==> config.mk <==
export PLATFORM = ihp-sg13g2
export DESIGN_NAME = line_buffer_ctrl
export DESIGN_NICKNAME = d
export VERILOG_FILES = /design/src/rtl/tnn_pkg.sv /design/src/rtl/line_buffer_ctrl_raster_counter.sv /design/src/rtl/line_buffer_ctrl.sv
export SDC_FILE = /design/constraint.sdc
export NUM_CORES = 1
export LEC_CHECK = 0
export BUFFER_PORTS_ARGS = -buffer_cell sg13g2_buf_4
export CORE_MARGIN = 20
export CORE_UTILIZATION = 25
export CTS_CLUSTER_SIZE = 4
export DETAILED_ROUTE_END_ITERATION = 16
export PLACE_DENSITY = 0.5
export SYNTH_ARGS = -nofsm -noshare
export SYNTH_HDL_FRONTEND = slang
export SYNTH_SLANG_ARGS = --single-unit
==> constraint.sdc <==
create_clock -name clk -period 1.1 [get_ports clk]
set_clock_uncertainty 0.2 [all_clocks]
set_input_delay 0 -clock clk [delete_from_list [all_inputs] [get_ports clk]]
set_output_delay 0 -clock clk [all_outputs]
set_load 0.01 [all_outputs]
==> src/rtl/tnn_pkg.sv <==
// Shared definitions for the line-buffer controller slice: FSM state
// encoding, default frame geometry and a width helper for counters.
package tnn_pkg;

    typedef enum logic [1:0] {
        ST_IDLE   = 2'd0,
        ST_ACTIVE = 2'd1,
        ST_DONE   = 2'd2
    } ctrl_state_e;

    localparam int DEF_KERNEL_SIZE = 5;
    localparam int DEF_IMG_WIDTH   = 32;
    localparam int DEF_IMG_HEIGHT  = 32;

    // Counter width for a range of v values; never narrower than one bit.
    function automatic int clog2w(input int v);
        return (v <= 2) ? 1 : $clog2(v);
    endfunction

endpackage

==> src/rtl/line_buffer_ctrl_raster_counter.sv <==
// raster_counter: row-major column/row position counter.
// Column wraps WIDTH-1 -> 0 and bumps the row; the row saturates at
// HEIGHT-1 so it never wraps inside a frame. last_o flags the final pixel.
module raster_counter
    import tnn_pkg::*;
#(
    parameter int WIDTH  = DEF_IMG_WIDTH,
    parameter int HEIGHT = DEF_IMG_HEIGHT,
    parameter int COL_W  = clog2w(WIDTH),
    parameter int ROW_W  = clog2w(HEIGHT)
) (
    input  logic             clk,
    input  logic             rst,
    input  logic             clear_i,
    input  logic             adv_i,
    output logic [COL_W-1:0] col_o,
    output logic [ROW_W-1:0] row_o,
    output logic             last_o
);

    logic [COL_W-1:0] col_q, col_d;
    logic [ROW_W-1:0] row_q, row_d;
    logic             col_wrap;
    logic             row_last;

    assign col_wrap = (col_q == COL_W'(WIDTH - 1));
    assign row_last = (row_q == ROW_W'(HEIGHT - 1));

    // Next position: clear wins, otherwise step one pixel in raster order.
    always_comb begin
        col_d = col_q;
        row_d = row_q;
        if (clear_i) begin
            col_d = '0;
            row_d = '0;
        end else if (adv_i) begin
            if (col_wrap) begin
                col_d = '0;
                if (!row_last) begin
                    row_d = row_q + ROW_W'(1);
                end
            end else begin
                col_d = col_q + COL_W'(1);
            end
        end
    end

    // Position registers.
    always_ff @(posedge clk) begin
        if (rst) begin
            col_q <= '0;
            row_q <= '0;
        end else begin
            col_q <= col_d;
            row_q <= row_d;
        end
    end

    assign col_o  = col_q;
    assign row_o  = row_q;
    assign last_o = col_wrap & row_last;

endmodule

==> src/rtl/line_buffer_ctrl.sv <==
// line_buffer_ctrl: sequences a row-major pixel stream into a line buffer,
// drives its shift enable and flags valid columns / complete windows.
// Optional window stride is compiled in with LINE_BUFFER_CTRL_STRIDE_EN.
//
// Handshake: a pixel moves when pix_valid & pix_ready in the same cycle;
// pix_ready is high only in ACTIVE while downstream asserts out_ready, and
// lb_enable / col_valid / win_valid are only ever high on such a cycle.
module line_buffer_ctrl
    import tnn_pkg::*;
#(
    parameter int DATA_WIDTH  = 32,
    parameter int KERNEL_SIZE = DEF_KERNEL_SIZE,
    parameter int IMG_WIDTH   = DEF_IMG_WIDTH,
    parameter int IMG_HEIGHT  = DEF_IMG_HEIGHT,
    parameter int COL_W       = clog2w(IMG_WIDTH),
    parameter int ROW_W       = clog2w(IMG_HEIGHT)
) (
    input  logic             clk,
    input  logic             rst,
    input  logic             start,
`ifdef LINE_BUFFER_CTRL_STRIDE_EN
    input  logic [1:0]       stride,
`endif
    input  logic             pix_valid,
    output logic             pix_ready,
    input  logic             out_ready,
    output logic             lb_enable,
    output logic             col_valid,
    output logic             win_valid,
    output logic [ROW_W-1:0] win_row,
    output logic [COL_W-1:0] win_col,
    output logic             busy,
    output logic             frame_done
);

    // Reject geometries the line buffer cannot support at elaboration time.
    if (DATA_WIDTH < 1 || KERNEL_SIZE < 2 || KERNEL_SIZE > IMG_WIDTH ||
        IMG_HEIGHT < KERNEL_SIZE) begin : g_bad_params
        $error("line_buffer_ctrl: illegal parameter combination");
    end

    ctrl_state_e      state_q;
    logic             busy_q;
    logic             frame_done_q;
    logic             accept;
    logic             start_frame;
    logic             last_pix;
    logic [COL_W-1:0] col;
    logic [ROW_W-1:0] row;
    logic             row_ok;
    logic             col_ok;
    logic             phase_ok;

    assign start_frame = (state_q == ST_IDLE) & start;
    assign pix_ready   = (state_q == ST_ACTIVE) & out_ready;
    assign accept      = pix_valid & pix_ready;

    raster_counter #(
        .WIDTH  (IMG_WIDTH),
        .HEIGHT (IMG_HEIGHT),
        .COL_W  (COL_W),
        .ROW_W  (ROW_W)
    ) u_raster (
        .clk     (clk),
        .rst     (rst),
        .clear_i (start_frame),
        .adv_i   (accept),
        .col_o   (col),
        .row_o   (row),
        .last_o  (last_pix)
    );

    // Frame sequencing with registered busy / frame_done.
    always_ff @(posedge clk) begin
        if (rst) begin
            state_q      <= ST_IDLE;
            busy_q       <= 1'b0;
            frame_done_q <= 1'b0;
        end else begin
            case (state_q)
                ST_IDLE: begin
                    frame_done_q <= 1'b0;
                    if (start) begin
                        state_q <= ST_ACTIVE;
                        busy_q  <= 1'b1;
                    end
                end
                ST_ACTIVE: begin
                    if (accept && last_pix) begin
                        state_q      <= ST_DONE;
                        busy_q       <= 1'b0;
                        frame_done_q <= 1'b1;
                    end
                end
                ST_DONE: begin
                    state_q      <= ST_IDLE;
                    frame_done_q <= 1'b0;
                end
                default: begin
                    state_q      <= ST_IDLE;
                    busy_q       <= 1'b0;
                    frame_done_q <= 1'b0;
                end
            endcase
        end
    end

    assign row_ok = (row >= ROW_W'(KERNEL_SIZE - 1));
    assign col_ok = (col >= COL_W'(KERNEL_SIZE - 1));

`ifdef LINE_BUFFER_CTRL_STRIDE_EN
    logic [1:0] stride_q, stride_d;
    logic [1:0] col_ph_q, col_ph_d;
    logic [1:0] row_ph_q, row_ph_d;
    logic       col_wrap;

    assign col_wrap = (col == COL_W'(IMG_WIDTH - 1));

    // Phases track the next pixel's offset from the first window position,
    // modulo the stride latched at frame start (0 behaves as 1).
    always_comb begin
        stride_d = stride_q;
        col_ph_d = col_ph_q;
        row_ph_d = row_ph_q;
        if (start_frame) begin
            stride_d = (stride == 2'd0) ? 2'd1 : stride;
            col_ph_d = 2'd0;
            row_ph_d = 2'd0;
        end else if (accept) begin
            if (col_wrap || !col_ok) begin
                col_ph_d = 2'd0;
            end else begin
                col_ph_d = (col_ph_q == stride_q - 2'd1) ? 2'd0 : col_ph_q + 2'd1;
            end
            if (col_wrap) begin
                if (!row_ok) begin
                    row_ph_d = 2'd0;
                end else begin
                    row_ph_d = (row_ph_q == stride_q - 2'd1) ? 2'd0 : row_ph_q + 2'd1;
                end
            end
        end
    end

    // Stride and phase registers.
    always_ff @(posedge clk) begin
        if (rst) begin
            stride_q <= 2'd1;
            col_ph_q <= 2'd0;
            row_ph_q <= 2'd0;
        end else begin
            stride_q <= stride_d;
            col_ph_q <= col_ph_d;
            row_ph_q <= row_ph_d;
        end
    end

    assign phase_ok = (col_ph_q == 2'd0) & (row_ph_q == 2'd0);
`else
    assign phase_ok = 1'b1;
`endif

    assign lb_enable  = accept;
    assign col_valid  = accept & row_ok;
    assign win_valid  = col_valid & col_ok & phase_ok;
    assign win_row    = row;
    assign win_col    = col;
    assign busy       = busy_q;
    assign frame_done = frame_done_q;

endmodule

==> impl_metrics.py <==
metrics = {
    "status": {
        "run_status": "finished, violations left",
        "violations_in_the_final_reports": "negative hold slack, negative setup slack",
    },
    "sta": {
        "pins_over_their_fanout_limit": 0,
        "final_hold_viol_count": 2,
        "fmax_mhz": 877,
        "timing.final.max_slew_violations": 0,
        "timing.final.crit_share": 1.04,
        "layout_min_cycle_time_ps": 1140,
        "setup_viol_count_final": 9,
        "tightestPinTransition_ps": 194,
        "finalSetupTns_ps": -180,
        "hold_ws_ps": -9.95,
        "rsz0062_at_grt": "true",
        "timing.max_slew.rel_slack": 0.923,
        "layout_setup_ws_ps": -40.7,
    },
    "logic_synthesis": {
        "seq_total_area_yosys": 0.509,
        "syn_area_sq_um": 1350,
        "synth.ff_latch_count": 14,
        "post-synth-top-area-cell": "sg13g2_dfrbpq_1",
        "synthMuxAreaShare": 0,
        "synth.area.top_cells": "sg13g2_dfrbpq_1, sg13g2_nor2_1, sg13g2_nor3_1",
        "avg_cell_area_syn_sq_um": 16.2,
        "yosys_warnings": 1,
        "parity_gate_share_of_the_synthesized_area_counting_xor_and_xnor_cells": 0.0539,
        "synth_top_area_share": 0.509,
        "main_combinational_cell_family_by_area_after_synthesis": "simple AND/OR/NAND/NOR gates",
        "synth_simple_gate_area_share": 0.313,
        "synth_cells": 83,
        "complex_gate_fraction_of_the_synthesized_area": 0.0809,
        "yosys.cell_types.count": 24,
    },
    "power": {
        "power.ir.vdd_worst_uv": 5730,
        "power_density_nw_per_um2": 463,
        "power.leakage_nw": 184,
    },
    "finish": {
        "instances_no_fill": 153,
        "antenna_diodes": 0,
        "final_layout_size_suffix_gt1_frac": 0.340,
        "fin_util": 0.439,
        "final_net_count": 159,
        "syn_to_final_growth_pct": 62.0,
    },
    "place": {
        "detailed_place_hpwl_um": 2500,
        "global_placer_s_final_weighted_congestion": 0.503,
        "dpl.cell_count": 139,
        "preCtsSetupSlack_ps": -124,
        "port_buffers": 20,
    },
    "routing": {
        "route.metal4.wl_um": 79,
        "drt_pass1_iterations": 4,
        "finalWirelength_um": 3240,
        "postRouteAntennaNets": 0,
        "wire_per_inst_um": 21.2,
        "detailroute.wirelength.metal3_um": 1470,
        "via_count_of_the_routed_design": 787,
        "drcViolationCount": 0,
        "post_drt_via_cell_ratio": 5.14,
        "detail_route.iter0.violations": 41,
        "metal2_routed_length_um": 1690,
    },
    "clocking": {
        "root_buffer": "sg13g2_buf_4",
        "clock_latency_at_the_later_pin_of_the_worst_skew_pair_ps": 180,
        "cts.reportedPaths.clkPinSlew_ps": 50,
        "cts_buffers": 3,
        "max-clock-path-buffers": 2,
        "cts_tree": "done",
        "cts.htree.levels": 1,
        "clock_sinks": 14,
    },
    "global_route": {
        "grt_first_pass_wirelength_um": 5180,
        "track_usage": 0.0374,
        "grt_max_degree": 9,
        "grt.overflow.total": 0,
        "vias_in_the_first_global_route": 831,
        "antenna_violations_before_repair": 0,
    },
    "critical_path": {
        "cp-end-kind": "register",
        "worst_setup_path_start_kind": "register",
        "timing.setup.critical_path_class": "register to register",
        "crit_fanout": 5,
        "worst_ep_required_time_ps": 950,
        "crit_arrival_ps": 990,
    },
    "floorplan": {
        "start_util": 0.271,
        "fp-row-count": 18,
        "chipHeight_um": 113,
        "floorplan.die_area_sq_um": 12900,
        "die_x_um": 113,
        "core_area_sq_um": 4960,
        "io_pins": 21,
        "taps": 0,
    },
    "flow_run": {
        "max-cap-violations": 0,
    },
    "worst_hold_path": {
        "holdCritPathClass": "primary input to register",
    },
}
[path summary, 6_finish.rpt]
path / to / startpoint / cells after the start / slack (ps)
max: u_raster.row_o[4]$_SDFFE_PP0P_ / u_raster.col_o[2]$_SDFFE_PP0P_ / 5 / -40
min: u_raster.row_o[3]$_SDFFE_PP0P_ / out_ready / 6 / -10
max reg2reg: u_raster.row_o[4]$_SDFFE_PP0P_ / u_raster.col_o[2]$_SDFFE_PP0P_ / 5 / -40
min reg2reg: frame_done$_SDFFE_PP0P_ / frame_done$_SDFFE_PP0P_ / 2 / 110
[cell usage after synthesis]
master / number
sg13g2_and4_1: 1
sg13g2_nor4_2: 2
sg13g2_a21oi_1: 4
sg13g2_nor2_1: 12
sg13g2_and2_1: 1
sg13g2_nand2_1: 6
sg13g2_or2_1: 1
sg13g2_xnor2_1: 3
sg13g2_a221oi_1: 2
sg13g2_inv_1: 8
sg13g2_nand3_1: 2
sg13g2_tiehi: 1
sg13g2_a21o_1: 2
sg13g2_nor3_1: 7
sg13g2_xor2_1: 2
sg13g2_o21ai_1: 2
sg13g2_nand2b_2: 1
sg13g2_nor2b_1: 2
sg13g2_and3_1: 2
sg13g2_nand4_1: 5
sg13g2_buf_1: 1
sg13g2_nor4_1: 1
sg13g2_dfrbpq_1: 14
sg13g2_nand2b_1: 1
[sequential cells by signal, summed over array words and instances (netlist names)]
register        count
u_raster.col_o      5
u_raster.row_o      5
state_q             2
busy                1
frame_done          1
[metrics by stage]
step           area [sq um]  total power [mW]  hold WS (ps)
2_1_floorplan          1450             0.737          -129
3_3_place_gp           1910             0.772          1.08
3_5_place_dp           1910             0.772          3.38
4_1_cts                2100              1.01          -140
5_1_grt                2180              1.05          18.6
6_report               2180              1.01         -9.95
[layout by cell type (no fill, tap or decap), types with 5 or more instances in the layout]
cell / n
sg13g2_inv_1: 7
sg13g2_tiehi: 14
sg13g2_buf_2: 8
sg13g2_buf_4: 22
sg13g2_nand4_1: 5
sg13g2_buf_1: 21
sg13g2_nor2_1: 10
sg13g2_dfrbpq_1: 9
sg13g2_dfrbpq_2: 5
[power breakdown]
part           internal (mW)  total, mW  switching, mW
Clock                  0.111      0.228          0.117
Sequential             0.695      0.699        0.00409
Combinational         0.0459     0.0834         0.0374
Total                  0.852       1.01          0.159
[critical path, cell delays in order, from the launching register on]
cell,delay [ps]
sg13g2_dfrbpq_2,200
sg13g2_nand4_1,160
sg13g2_nor4_2,130
sg13g2_buf_2,130
sg13g2_nand4_1,90
sg13g2_a21oi_1,100
[logic make-up (layout without fill, tap and decap cells)]
kind of cell,count (synthesis),count (layout)
AOI/OAI and AO/OA,10,10
xor gates and xnor gates,5,5
buffers and inverters,9,66
DFF,14,14
other,1,14
and+or+nand+nor,44,44
[cell type report]
cell class	count	area [sq um]
Fill cell	320	2780
Sequential cell	14	695
Multi-Input combinational cell	59	655
Timing Repair Buffer	54	630
Tie cell	14	102
Clock buffer	4	50.8
Inverter	8	49.0
[layer usage]
layer	part of all wire	vias to the layer above	GRT usage
Metal4	0.024	0	0
Metal2	0.52	347	0.0939
Metal5	0	-	0
Metal1	-	421	-
Metal3	0.45	19	0.0598
[what timing repair did]
action	in CTS	in global routing
gates resized for setup	12	11
setup buffers	6	2
pin swaps	6	5
hold endpoints to repair	14	1
hold buffers	2	2
endpoints found under the setup margin	14	18
(Power assumes the default switching activity.)
